==> src/rtl/cfg_pkg.sv <==
// Shared types and helpers for the configuration scan-chain loader.
package cfg_pkg;

  localparam int CFG_BYTE_W = 8;

  typedef enum logic [2:0] {
    IDLE      = 3'd0,
    WAIT_BYTE = 3'd1,
    SHIFT_LO  = 3'd2,
    SHIFT_HI  = 3'd3,
    DONE      = 3'd4
  } cfg_state_t;

  // Number of host bytes needed to fill a chain of chain_len bits.
  function automatic int cfg_num_bytes(input int chain_len);
    return (chain_len + CFG_BYTE_W - 1) / CFG_BYTE_W;
  endfunction

endpackage

==> src/rtl/cfg_clk_div.sv <==
// Phase timer for prog_clk: phase_done_o marks the last clk cycle of a CLK_DIV-long phase.
module cfg_clk_div #(
  parameter int CLK_DIV = 2
) (
  input  logic clk,
  input  logic rst_n,
  input  logic restart_i,
  output logic phase_done_o
);

  localparam int CW = (CLK_DIV > 1) ? $clog2(CLK_DIV) : 1;

  logic [CW-1:0] cnt_q, cnt_d;

  assign phase_done_o = (cnt_q == CW'(CLK_DIV - 1));

  // Holding restart_i high parks the counter at zero between phases.
  always_comb begin
    cnt_d = cnt_q + CW'(1);
    if (restart_i) cnt_d = '0;
  end

  always_ff @(posedge clk or negedge rst_n) begin
    if (!rst_n) cnt_q <= '0;
    else        cnt_q <= cnt_d;
  end

endmodule

==> src/rtl/cfg_chain_loader.sv <==
// Serializes host bytes MSB-first onto the configuration scan chain with a divided prog_clk.
// Optional readback of the previous chain contents via prog_out: define CFG_READBACK_EN.
module cfg_chain_loader
  import cfg_pkg::*;
#(
  parameter int CHAIN_LEN = 80,
  parameter int CLK_DIV   = 2
) (
  input  logic                  clk,
  input  logic                  rst_n,
  input  logic                  start,
  input  logic                  abort,
  input  logic [CFG_BYTE_W-1:0] s_data,
  input  logic                  s_valid,
  output logic                  s_ready,
  output logic                  prog_clk,
  output logic                  prog_en,
  output logic                  prog_in,
  input  logic                  prog_out,
  output logic                  busy,
  output logic                  done,
`ifdef CFG_READBACK_EN
  output logic [CFG_BYTE_W-1:0] rb_data,
  output logic                  rb_valid,
`endif
  output cfg_state_t            dbg_state
);

  localparam int CW = $clog2(CHAIN_LEN + 1);

  // Handshake: a byte moves only in a cycle where s_valid && s_ready are both high;
  // s_ready is high only in WAIT_BYTE and drops in an abort cycle so no byte is taken then.
  cfg_state_t    state_q, state_d;
  logic [CW-1:0] bit_cnt_q, bit_cnt_d;
  logic [2:0]    bit_idx_q, bit_idx_d;
  logic [6:0]    shreg_q, shreg_d;
  logic          prog_clk_q, prog_clk_d;
  logic          prog_en_q, prog_en_d;
  logic          prog_in_q, prog_in_d;
  logic          busy_q, busy_d;
  logic          done_q, done_d;
  logic          phase_done;
  logic          div_restart;
  logic          sample_en;

  assign s_ready   = (state_q == WAIT_BYTE) && !abort;
  assign prog_clk  = prog_clk_q;
  assign prog_en   = prog_en_q;
  assign prog_in   = prog_in_q;
  assign busy      = busy_q;
  assign done      = done_q;
  assign dbg_state = state_q;

  assign div_restart = !((state_q == SHIFT_LO) || (state_q == SHIFT_HI)) || phase_done;

  cfg_clk_div #(.CLK_DIV(CLK_DIV)) u_clk_div (
    .clk         (clk),
    .rst_n       (rst_n),
    .restart_i   (div_restart),
    .phase_done_o(phase_done)
  );

  always_comb begin
    state_d    = state_q;
    bit_cnt_d  = bit_cnt_q;
    bit_idx_d  = bit_idx_q;
    shreg_d    = shreg_q;
    prog_clk_d = prog_clk_q;
    prog_en_d  = prog_en_q;
    prog_in_d  = prog_in_q;
    busy_d     = busy_q;
    done_d     = 1'b0;
    sample_en  = 1'b0;
    if (abort) begin
      state_d    = IDLE;
      prog_clk_d = 1'b0;
      prog_en_d  = 1'b0;
      prog_in_d  = 1'b0;
      busy_d     = 1'b0;
    end else begin
      unique case (state_q)
        IDLE: begin
          if (start) begin
            state_d   = WAIT_BYTE;
            busy_d    = 1'b1;
            bit_cnt_d = '0;
            prog_en_d = 1'b1;
          end
        end
        WAIT_BYTE: begin
          if (s_valid) begin
            shreg_d   = s_data[6:0];
            bit_idx_d = 3'd7;
            prog_in_d = s_data[7];
            state_d   = SHIFT_LO;
          end
        end
        SHIFT_LO: begin
          if (phase_done) begin
            state_d    = SHIFT_HI;
            prog_clk_d = 1'b1;
            sample_en  = 1'b1;
          end
        end
        SHIFT_HI: begin
          if (phase_done) begin
            prog_clk_d = 1'b0;
            bit_cnt_d  = bit_cnt_q + CW'(1);
            // Trailing bits of the last byte are dropped once the chain is full.
            if (bit_cnt_q == CW'(CHAIN_LEN - 1)) begin
              state_d = DONE;
            end else if (bit_idx_q == 3'd0) begin
              state_d = WAIT_BYTE;
            end else begin
              bit_idx_d = bit_idx_q - 3'd1;
              prog_in_d = shreg_q[6];
              shreg_d   = {shreg_q[5:0], 1'b0};
              state_d   = SHIFT_LO;
            end
          end
        end
        DONE: begin
          state_d   = IDLE;
          prog_en_d = 1'b0;
          busy_d    = 1'b0;
          done_d    = 1'b1;
        end
        default: state_d = IDLE;
      endcase
    end
  end

  always_ff @(posedge clk or negedge rst_n) begin
    if (!rst_n) begin
      state_q    <= IDLE;
      bit_cnt_q  <= '0;
      bit_idx_q  <= '0;
      shreg_q    <= '0;
      prog_clk_q <= 1'b0;
      prog_en_q  <= 1'b0;
      prog_in_q  <= 1'b0;
      busy_q     <= 1'b0;
      done_q     <= 1'b0;
    end else begin
      state_q    <= state_d;
      bit_cnt_q  <= bit_cnt_d;
      bit_idx_q  <= bit_idx_d;
      shreg_q    <= shreg_d;
      prog_clk_q <= prog_clk_d;
      prog_en_q  <= prog_en_d;
      prog_in_q  <= prog_in_d;
      busy_q     <= busy_d;
      done_q     <= done_d;
    end
  end

`ifdef CFG_READBACK_EN
  logic [6:0]            rb_sh_q, rb_sh_d;
  logic [2:0]            rb_cnt_q, rb_cnt_d;
  logic [CFG_BYTE_W-1:0] rb_data_q, rb_data_d;
  logic                  rb_valid_q, rb_valid_d;
  logic [CFG_BYTE_W-1:0] rb_assembled;

  assign rb_data      = rb_data_q;
  assign rb_valid     = rb_valid_q;
  assign rb_assembled = {rb_sh_q, prog_out};

  // prog_out is taken the cycle before prog_clk rises, i.e. before the chain shifts.
  always_comb begin
    rb_sh_d    = rb_sh_q;
    rb_cnt_d   = rb_cnt_q;
    rb_data_d  = rb_data_q;
    rb_valid_d = 1'b0;
    if (abort || (state_q == IDLE)) begin
      rb_sh_d  = '0;
      rb_cnt_d = '0;
    end else if (sample_en) begin
      if ((rb_cnt_q == 3'd7) || (bit_cnt_q == CW'(CHAIN_LEN - 1))) begin
        rb_data_d  = rb_assembled << (3'd7 - rb_cnt_q);
        rb_valid_d = 1'b1;
        rb_sh_d    = '0;
        rb_cnt_d   = '0;
      end else begin
        rb_sh_d  = rb_assembled[6:0];
        rb_cnt_d = rb_cnt_q + 3'd1;
      end
    end
  end

  always_ff @(posedge clk or negedge rst_n) begin
    if (!rst_n) begin
      rb_sh_q    <= '0;
      rb_cnt_q   <= '0;
      rb_data_q  <= '0;
      rb_valid_q <= 1'b0;
    end else begin
      rb_sh_q    <= rb_sh_d;
      rb_cnt_q   <= rb_cnt_d;
      rb_data_q  <= rb_data_d;
      rb_valid_q <= rb_valid_d;
    end
  end
`else
  logic unused_rb;
  assign unused_rb = prog_out ^ sample_en;
`endif

endmodule

==> config.mk <==
export PLATFORM = ihp-sg13g2
export DESIGN_NAME = cfg_chain_loader
export DESIGN_NICKNAME = d
export VERILOG_FILES = /design/src/rtl/cfg_pkg.sv /design/src/rtl/cfg_clk_div.sv /design/src/rtl/cfg_chain_loader.sv
export SDC_FILE = /design/constraint.sdc
export NUM_CORES = 1
export LEC_CHECK = 0
export ABC_AREA = 1
export BUFFER_PORTS_ARGS = -buffer_cell sg13g2_buf_1
export CELL_PAD_IN_SITES_DETAIL_PLACEMENT = 0
export CELL_PAD_IN_SITES_GLOBAL_PLACEMENT = 1
export CORE_UTILIZATION = 35
export DETAILED_ROUTE_END_ITERATION = 7
export HOLD_SLACK_MARGIN = 0.05
export PLACE_DENSITY = 0.75
export SYNTH_ARGS = -nofsm -noshare
export SYNTH_HDL_FRONTEND = slang
export SYNTH_SLANG_ARGS = --single-unit
==> constraint.sdc <==
create_clock -name clk -period 3.3 [get_ports clk]
set_clock_uncertainty 0.1 [all_clocks]
set_input_delay 0.66 -clock clk [delete_from_list [all_inputs] [get_ports clk]]
set_output_delay 0.66 -clock clk [all_outputs]
set_load 0.02 [all_outputs]
### Word-level counts from Yosys, hierarchy flattened

Cells that the tools add are included.

* flip-flop bits (word level): 25
* output and inout bits: 9
* word-level logic and storage cells: 84

* add/sub/neg operators: 3
* eq/ne operators: 16
* muxes and demuxes: 37
* bitwise logic cells: 1
* reductions and logical operators: 18

Operators with widths (number)
* $mux 7: 6
* $mux 3: 10
* $pmux 7 s2: 2
* $mux 1: 13
* $ne 3x3->1 const B: 4
* $pmux 3 s4: 1
* $reduce_bool 3->1: 3
* $ne 2x2->1 const B: 4
* $reduce_and 4->1: 2
* $add 7x1->7 const B: 1
* $eq 7x7->1 const B: 1
* $eq 3x2->1 const B: 2
* $logic_not 3->1: 2
* $ne 3x2->1 const B: 2
* $pmux 1 s2: 3
* $pmux 3 s2: 1
* $reduce_and 6->1: 1
* $reduce_and 5->1: 1
* $reduce_bool 2->1: 2
* $eq 3x1->1 const B: 1
* $eq 3x3->1 const B: 1
* $reduce_and 3->1: 1
* $sub 3x1->3 const B: 1
* $logic_not 1->1: 2
* other kinds (7): 8

### Depth between registers and ports, before layout

Gate-level depths: netlist (run 1).

* word-level depth: 6
* mapped depth: 10
* depth with buffers taken out: 10

### Modules after synthesis

From an unflattened synthesis (run 1), not the netlist that was laid out.

* cells, all modules: 185
* area, all modules: 2583.7 um^2

Modules (own cells, without submodules)
* cfg_chain_loader: instances 1, cells each 183, area each 2523.8 um^2
* cfg_clk_div: instances 1, cells each 2, area each 59.9 um^2

### Least setup slack after synthesis (run 1)

OpenSTA, ideal clock, no wires.

* path kind: in2out
* start point: input port abort
* end point: output port s_ready
* arrival time: 0.806 ns
* path slack: 1.734 ns
* stages: 1
* path through: nor2_1

* longest elaborated chain between the ends: 2

Ends and longest elaborated chain
* start, declared: line cfg_chain_loader.sv:12 `input logic abort,`
* $logic_not 1->1: line cfg_chain_loader.sv:46 `assign s_ready = (state_q == WAIT_BYTE) && !abort;`
* $logic_and 1x1->1: line cfg_chain_loader.sv:46
* end, declared: line cfg_chain_loader.sv:15 `output logic s_ready,`

Every way passes these cells.

### Final worst setup path (run 1)

Ends and elaborated chain as after synthesis.

==> results of run 1 <==
-- cells in the final DEF, fill, tap and decap left out, types with 2 or more instances in the layout --
cell and n:
a21oi_1 10, buf_1 31, buf_4 5, dfrbpq_1 25, inv_1 20, nand2_1 36
nand2_2 25, nand2b_1 6, nand3_1 11, nand4_1 10, nor2_1 10, nor2_2 5
nor2b_1 2, o21ai_1 10
-- critical path, stage by stage --
cell and delay (ns):
buf_1 0.11, nor2_1 0.09, buf_1 0.13
-- power breakdown --
part           total [mW]  switching [mW]  internal (mW)
Combinational       0.246           0.149         0.0976
Clock               0.126          0.0667         0.0588
Sequential          0.580          0.0495          0.530
-- logic make-up after synthesis --
logic type / count (synthesis) / synth area share
buffers and inverters: 26 / 0.0720
XOR/XNOR: 1 / 0.00559
AND/OR/NAND/NOR: 109 / 0.380
flip-flops: 25 / 0.472
AO/OA/AOI/OAI: 20 / 0.0699
-- layer usage --
| layer | global-route usage | vias up | part of all wire |
|---|---|---|---|
| Metal1 | - | 664 | - |
| Metal5 | 0 | - | 0 |
| Metal3 | 0.0761 | 14 | 0.48 |
| Metal4 | 0 | 0 | 0.016 |
| Metal2 | 0.103 | 492 | 0.50 |
-- path summary, 6_finish.rpt --
| path | start | to | slack [ns] | cells after the start |
|---|---|---|---|---|
| min | shreg_q[5] | shreg_q[5] | 0.19 | 2 |
| max | abort | s_ready | 1.55 | 3 |
| min in group asynchronous | rst_n | shreg_q[3] | 0.60 | 1 |
| min reg2reg | shreg_q[5] | shreg_q[5] | 0.19 | 2 |
| max in group asynchronous | rst_n | dbg_state[0] | 1.92 | 3 |
| max reg2reg | bit_cnt_q[0] | shreg_q[3] | 1.67 | 7 |
-- cell type report --
| class | count | area (sq um) | area share |
|---|---|---|---|
| Multi-Input combinational cell | 130 | 1180 | 0.418 |
| Timing Repair Buffer | 31 | 225 | 0.0794 |
| Clock inverter | 3 | 16.3 | 0.00577 |
| Sequential cell | 25 | 1220 | 0.432 |
| Inverter | 19 | 111 | 0.0391 |
| Clock buffer | 5 | 72.6 | 0.0256 |
-- flip-flops by register name (all words and copies together) (netlist names) --
name                    cells
done                        1
prog_clk                    1
shreg_q                     7
dbg_state                   3
busy                        1
bit_idx_q                   3
prog_in                     1
u_clk_div.phase_done_o      1
bit_cnt_q                   7
==> results_dict.tcl, run 1 <==
set metrics [dict create \
    dp_slack_ns 1.33 \
    overflow 0 \
    num_rows 22 \
    crit_arrival_ns 0.99 \
    drv_fanout 0 \
    holdWs_ns 0.194 \
    syn_avg_cell_area_sq_um 14.3 \
    postLayoutCoreUtil 0.399 \
    ys_warn_count 1 \
    start_util 0.365 \
    ir_drop_mv 3.82 \
    drt_iter0_markers 48 \
    dp_hpwl_microns 3210 \
    fin_cells 213 \
    power.leakage_nw 272 \
    ys_seq_area_frac 0.472 \
    clk_pin_slew_worst_paths_ns 0.05 \
    postPlaceCellArea_sq_um 2740 \
    tightest_slew_ns 0.429 \
    n_tap_cell 0 \
    rsz0062_at_grt "false" \
    end_kind "output pin" \
    power_density_nw_per_um2 336 \
    ant_nets 0 \
    via_per_inst 5.49 \
    num_antenna_cells 0 \
    design.final.nets 226 \
    die_y_microns 121 \
    post_route_cells_drive_above_1_share 0.178 \
    crit_path_start_kind "primary input" \
    core_sq_um 7110 \
    cts_tree "done" \
    total_power_uw 952 \
    cap_viol_max_count 0 \
    cts_hold_buf 0 \
    syn-cell-area_sq_um 2590 \
    drt_pass1_iterations 4 \
    cts.htree.levels 2 \
    grt_max_degree 9 \
    drt-metal2-wl_microns 2060 \
    final_max_slew_viol_count 0 \
    netlist_top_cells_area "dfrbpq_1, nand2_2, nand2_1" \
    synth.most_common_cell "nand2_1" \
    post-route-period-util 0.530 \
    status "finished, final reports clean" \
    setup_viol 0 \
    metal3_wirelength_microns 2000 \
    cts_made_buffers 5 \
    die_w_microns 121 \
    syn_to_final_growth_pct 9.16 \
    fillCellCount 481 \
    slew_headroom 0.829 \
    worstSkewPairLatency_ns 0.20 \
    syn-num-nets 195 \
    postCtsSetupBuffers 0 \
    drc 0 \
    die-area_sq_um 14700 \
    critPathKind "primary input to output pin" \
    fmax_mhz 572 \
    fin_tns_setup_ns 0 \
    period_minus_slack_ns 1.75 \
    yosys.area.top_type "dfrbpq_1" \
    synth_commonest_cells "nand2_1, dfrbpq_1, nand2_2" \
    clockRootBuffer "buf_4" \
    wire_per_inst_microns 19.4 \
    numPortBuffers 21 \
    gp_congestion 0.474 \
    wl_microns 4140 \
    synthCells 181 \
    ioPinCount 23 \
    worst-endpoint-required_ns 2.54 \
    antenna_found_initial 0 \
    grt_pass1_wl_microns 7190 \
    via_count 1170 \
    setup_ws_ns 1.55 \
    dp.cells 205 \
    ys.flop_type "dfrbpq_1" \
    final_area_sq_um 2830 \
    hold_viol 0 \
    ys_ff_latch 25 \
    clock_sinks 25 \
    post_cts_resized 0 \
    synth.distinct_cells 22 \
    crit_path_max_fanout 5 \
    track_usage 0.0441 \
    clk_path_buf_depth 2 \
    synth_top_area_frac 0.472 \
    grt_pass1_vias 1228 \
    wl_metal4_microns 68 \
    hold_class "flop to flop" \
]
Power figures use the tool's default switching activity.
==> inputs of run 2 (changes only) <==
--- a/config.mk
+++ b/config.mk
@@ -12,7 +12,7 @@
 export CORE_UTILIZATION = 35
 export DETAILED_ROUTE_END_ITERATION = 7
 export HOLD_SLACK_MARGIN = 0.05
-export PLACE_DENSITY = 0.75
+export PLACE_DENSITY = 0.78
 export SYNTH_ARGS = -nofsm -noshare
 export SYNTH_HDL_FRONTEND = slang
 export SYNTH_SLANG_ARGS = --single-unit
==> constraint.sdc (replaced) <==
create_clock -name clk -period 1.47 [get_ports clk]
set_clock_uncertainty 0.1 [all_clocks]
set_input_delay 0.294 -clock clk [delete_from_list [all_inputs] [get_ports clk]]
set_output_delay 0.294 -clock clk [all_outputs]
set_load 0.02 [all_outputs]
==> results_dict.tcl, run 2 (synthesis gave the netlist of run 1 again) <==
set metrics [dict create \
    combPwrFrac 0.262 \
    reg_top3 "bit_cnt_q x7, shreg_q x7" \
    grt_util_metal2 0.110 \
    hold_viol 0 \
    start_util 0.365 \
    end_kind "output pin" \
    num_antenna_cells 0 \
    n_tap_cell 0 \
    wl_microns 4320 \
    busiest_layer "Metal2" \
    ant_nets 0 \
    ir_drop_mv 12.1 \
    crit_arrival_ns 0.94 \
    clockRootBuffer "buf_4" \
    total_power_mw 2.16 \
    use_metal4 0 \
    drt_iter0_markers 53 \
    final_cell_mix "nand2_1, buf_1, nand2_2, dfrbpq_1, inv_1" \
    die_w_microns 121 \
    via_count 1204 \
    power_density_nw_per_um2 747 \
    dp_hpwl_microns 3420 \
    core_sq_um 7110 \
    p_clk_frac 0.135 \
    cts_hold_buf 0 \
    cap_viol_max_count 0 \
    drc 0 \
    final_max_slew_viol_count 0 \
    num_rows 22 \
    fin_tns_setup_ns 0 \
    crit_path_max_fanout 7 \
    gp_congestion 0.478 \
    fmax_mhz 752 \
    status "finished, final reports clean" \
    post_cts_resized 0 \
    worstSkewPairLatency_ns 0.20 \
    slew_headroom 0.905 \
    overflow 0 \
    drv_fanout 0 \
    drt_pass1_iterations 4 \
    via_per_inst 5.47 \
    track_usage 0.0455 \
    syn_to_final_growth_pct 11.3 \
    tightest_slew_ns 0.238 \
    grt_max_degree 9 \
    die-area_sq_um 14700 \
    numPortBuffers 21 \
    layout_commonest_cell "nand2_1" \
    design.final.nets 233 \
    clk_pin_slew_worst_paths_ns 0.05 \
    setup_ws_ns 0.140 \
    power.leakage_nw 270 \
    setup_viol 0 \
    wire_per_inst_microns 19.7 \
    dp_slack_ns 0.203 \
    die_y_microns 121 \
    post-route-period-util 0.905 \
    grt_pass1_vias 1306 \
    cts.htree.levels 2 \
    cts_made_buffers 5 \
    power.internal_mw 1.55 \
    ioPinCount 23 \
    crit_path_start_kind "flop" \
    antenna_found_initial 0 \
    rsz0062_at_grt "false" \
    grt.metal3_usage 0.0754 \
    swShare 0.283 \
    clk_path_buf_depth 2 \
    clock_sinks 25 \
    post_route_cells_drive_above_1_share 0.186 \
    postCtsSetupBuffers 0 \
    period_minus_slack_ns 1.33 \
    grt_pass1_wl_microns 7520 \
    p_seq_frac 0.603 \
    power.switching_uw 609 \
    cts_tree "done" \
    critPathKind "flop to output pin" \
    worst-endpoint-required_ns 1.08 \
    hold_class "flop to flop" \
]
-- run 2: cell types whose count changed in the layout (fill, tap and decap cells not counted), sizes merged --
| cell | before | now |
|---|---|---|
| buf | 36 | 43 |
-- run 2: final timing paths --
kind                              startpoint      endpoint  slack (ns)  depth (start not counted)
worst max-delay path            dbg_state[0]       s_ready        0.14                          5
worst min-delay path              shreg_q[3]    shreg_q[3]        0.19                          2
worst max register to register  dbg_state[0]    shreg_q[3]        0.19                          7
worst min register to register    shreg_q[3]    shreg_q[3]        0.19                          2
max in group asynchronous              rst_n  dbg_state[0]        0.69                          2
min in group asynchronous              rst_n    shreg_q[4]        0.27                          1
-- run 2: critical path, stage by stage, from the launching register on --
cell and delay (ns):
dfrbpq_1 0.27, inv_1 0.09, nor2_1 0.11, nand2_1 0.08, nor2_1 0.06, buf_1 0.13
-- run 2: per-layer routing --
layer   vias to the layer above  wire [microns]
Metal1                      680               -
Metal2                      518            2290
Metal3                        6            2020
Metal4                        0              17
Metal5                        -               0
-- run 2: through the flow --
| stage | hold slack (ns) | area, sq um | std cells | util |
|---|---|---|---|---|
| 2_1_floorplan | 0.169 | 2590 | 181 | - |
| 3_3_place_gp | 0.178 | 2800 | 212 | 0.394 |
| 3_5_place_dp | 0.179 | 2800 | 212 | 0.394 |
| 4_1_cts | 0.193 | 2890 | 220 | 0.407 |
| 5_1_grt | 0.208 | 2890 | 220 | 0.407 |
| 6_report | 0.191 | 2890 | 220 | 0.407 |
-- run 2: area by class of cell --
type / instances / area (sq um)
Fill cell: 481 / 4220
Clock inverter: 3 / 16.3
Multi-Input combinational cell: 130 / 1180
Inverter: 19 / 111
Timing Repair Buffer: 38 / 281
Sequential cell: 25 / 1220
Clock buffer: 5 / 72.6
-- run 2: power by group through the flow --
stage | clock network (mW) | logic, mW | registers (mW)
after floorplan | 0 | 0.433 | 1.32
after global routing | 0.334 | 0.644 | 1.32
after detailed placement | 0 | 0.568 | 1.32
after CTS | 0.302 | 0.571 | 1.30
final | 0.291 | 0.565 | 1.30
after global placement | 0 | 0.564 | 1.31
==> inputs of run 3 (changes only) <==
==> constraint.sdc (replaced) <==
create_clock -name clk -period 1.2 [get_ports clk]
set_clock_uncertainty 0.1 [all_clocks]
set_input_delay 0.24 -clock clk [delete_from_list [all_inputs] [get_ports clk]]
set_output_delay 0.24 -clock clk [all_outputs]
set_load 0.02 [all_outputs]
==> results_dict.tcl, run 3 (synthesis gave the netlist of run 1 again) <==
set metrics [dict create \
    status "finished, final reports clean" \
    die_w_microns 121 \
    crit_arrival_ns 1.16 \
    p_seq_frac 0.568 \
    critPathKind "flop to flop" \
    setup_ws_ns 0.0172 \
    crit_path_start_kind "flop" \
    via_count 1297 \
    drv_fanout 0 \
    start_util 0.365 \
    worst-endpoint-required_ns 1.18 \
    fmax_mhz 845 \
    post-route-period-util 0.986 \
    cts_tree "done" \
    p_clk_frac 0.124 \
    period_minus_slack_ns 1.18 \
    cap_viol_max_count 0 \
    ir_drop_mv 13.1 \
    die_y_microns 121 \
    crit_path_max_fanout 4 \
    die-area_sq_um 14700 \
    clk_path_buf_depth 2 \
    power_density_nw_per_um2 889 \
    cts_made_buffers 5 \
    slew_headroom 0.909 \
    core_sq_um 7110 \
    power.switching_uw 793 \
    design.final.nets 257 \
    drt-metal2-wl_microns 2340 \
    gp_congestion 0.473 \
    syn_to_final_growth_pct 20.8 \
    clockRootBuffer "buf_4" \
    final_max_slew_viol_count 0 \
    drt_iter0_markers 83 \
    end_kind "flop" \
    layout_commonest_cell "buf_1" \
    hold_viol 0 \
    via_per_inst 5.32 \
    overflow 0 \
    antenna_found_initial 0 \
    combPwrFrac 0.308 \
    clk_pin_slew_worst_paths_ns 0.05 \
    wire_per_inst_microns 18.4 \
    track_usage 0.0443 \
    final_cell_mix "buf_1, nand2_1, nand2_2, dfrbpq_1, inv_1" \
    rsz0062_at_grt "true" \
    drc 0 \
    power.leakage_nw 260 \
    post_route_cells_drive_above_1_share 0.242 \
    tightest_slew_ns 0.227 \
    grt_pass1_vias 1270 \
    clock_sinks 25 \
    power.internal_mw 1.99 \
    wl_metal4_microns 148 \
    hold_class "primary input to asynchronous set/reset pin" \
    num_antenna_cells 0 \
    grt_max_degree 9 \
    drt_pass1_iterations 4 \
    fillCellCount 457 \
    dp_hpwl_microns 3420 \
    worstSkewPairLatency_ns 0.19 \
    postPlaceCellArea_sq_um 2870 \
    wl_microns 4480 \
    metal3_wirelength_microns 1990 \
    reg_top3 "bit_cnt_q x7, shreg_q x7" \
    cts.htree.levels 2 \
    n_tap_cell 0 \
    setup_viol 0 \
    dp_slack_ns 0.0263 \
    numPortBuffers 21 \
    swShare 0.284 \
    grt_pass1_wl_microns 7320 \
    r2r_cells 11 \
    ioPinCount 23 \
    ant_nets 0 \
    num_rows 22 \
    final_area_sq_um 3130 \
]
-- run 3: cell count changes in the layout (fill, tap and decap cells not counted), sizes merged --
cell and delta:
buf +24
-- run 3: final timing paths --
| check | startpoint | endpoint | slack (ns) |
|---|---|---|---|
| worst max register to register | dbg_state[2] | dbg_state[1] | 0.02 |
| max in group asynchronous | rst_n | done | 0.53 |
| worst min register to register | shreg_q[6] | shreg_q[6] | 0.19 |
| min in group clk | shreg_q[6] | shreg_q[6] | 0.19 |
| worst max-delay path | dbg_state[2] | dbg_state[1] | 0.02 |
| worst min-delay path | rst_n | bit_cnt_q[4] | 0.18 |
-- run 3: power groups by stage --
| stage | Combinational (mW) | Clock, mW | Sequential (mW) |
|---|---|---|---|
| 2_1_floorplan | 0.530 | 0 | 1.61 |
| 5_1_grt | 0.971 | 0.391 | 1.60 |
| 3_5_place_dp | 0.758 | 0 | 1.59 |
| 6_report | 0.859 | 0.345 | 1.58 |
| 3_3_place_gp | 0.751 | 0 | 1.59 |
| 4_1_cts | 0.766 | 0.360 | 1.58 |
-- run 3: critical path, cell delays in order, from the launching register on --
cell,delay [ns]
dfrbpq_2,0.21
buf_1,0.08
nor2_2,0.09
nand2_2,0.09
buf_1,0.08
buf_1,0.07
buf_1,0.08
buf_1,0.07
buf_1,0.07
nand3_1,0.04
nand2b_1,0.06
nand2_1,0.04
-- run 3: through the flow --
| step | setup TNS (ns) | util | instances | hold slack (ns) | power, mW |
|---|---|---|---|---|---|
| final | 0 | 0.441 | 244 | 0.175 | 2.79 |
| after floorplan | 0 | - | 181 | 0.169 | 2.14 |
| after global placement | 0 | 0.404 | 219 | 0.177 | 2.34 |
| after CTS | 0 | 0.417 | 227 | 0.183 | 2.71 |
| after detailed placement | 0 | 0.404 | 219 | 0.178 | 2.35 |
| after global routing | -0.338 | 0.441 | 244 | 0.196 | 2.96 |
-- run 3: area by class of cell --
cell class	count	area [sq um]	share of cell area
flip-flops and latches	25	1230	0.393
multi-input cells	130	1220	0.389
repair buffers	62	484	0.155
clock inverters	3	16.3	0.00521
inverters	19	112	0.0359
clock buffers	5	72.6	0.0232
-- run 3: routing by layer --
layer / vias up / track usage / part of all wire
Metal3: 36 / 0.0716 / 0.44
Metal2: 536 / 0.110 / 0.52
Metal4: 0 / 0 / 0.033
Metal1: 725 / - / -
Metal5: - / 0 / 0
-- run 3: what timing repair did --
item                                    CTS  global route
gates resized for setup                   3            12
pin swaps                                 0             9
endpoints found under the setup margin    1            18
setup buffers                             0            17
hold buffers                              0             0
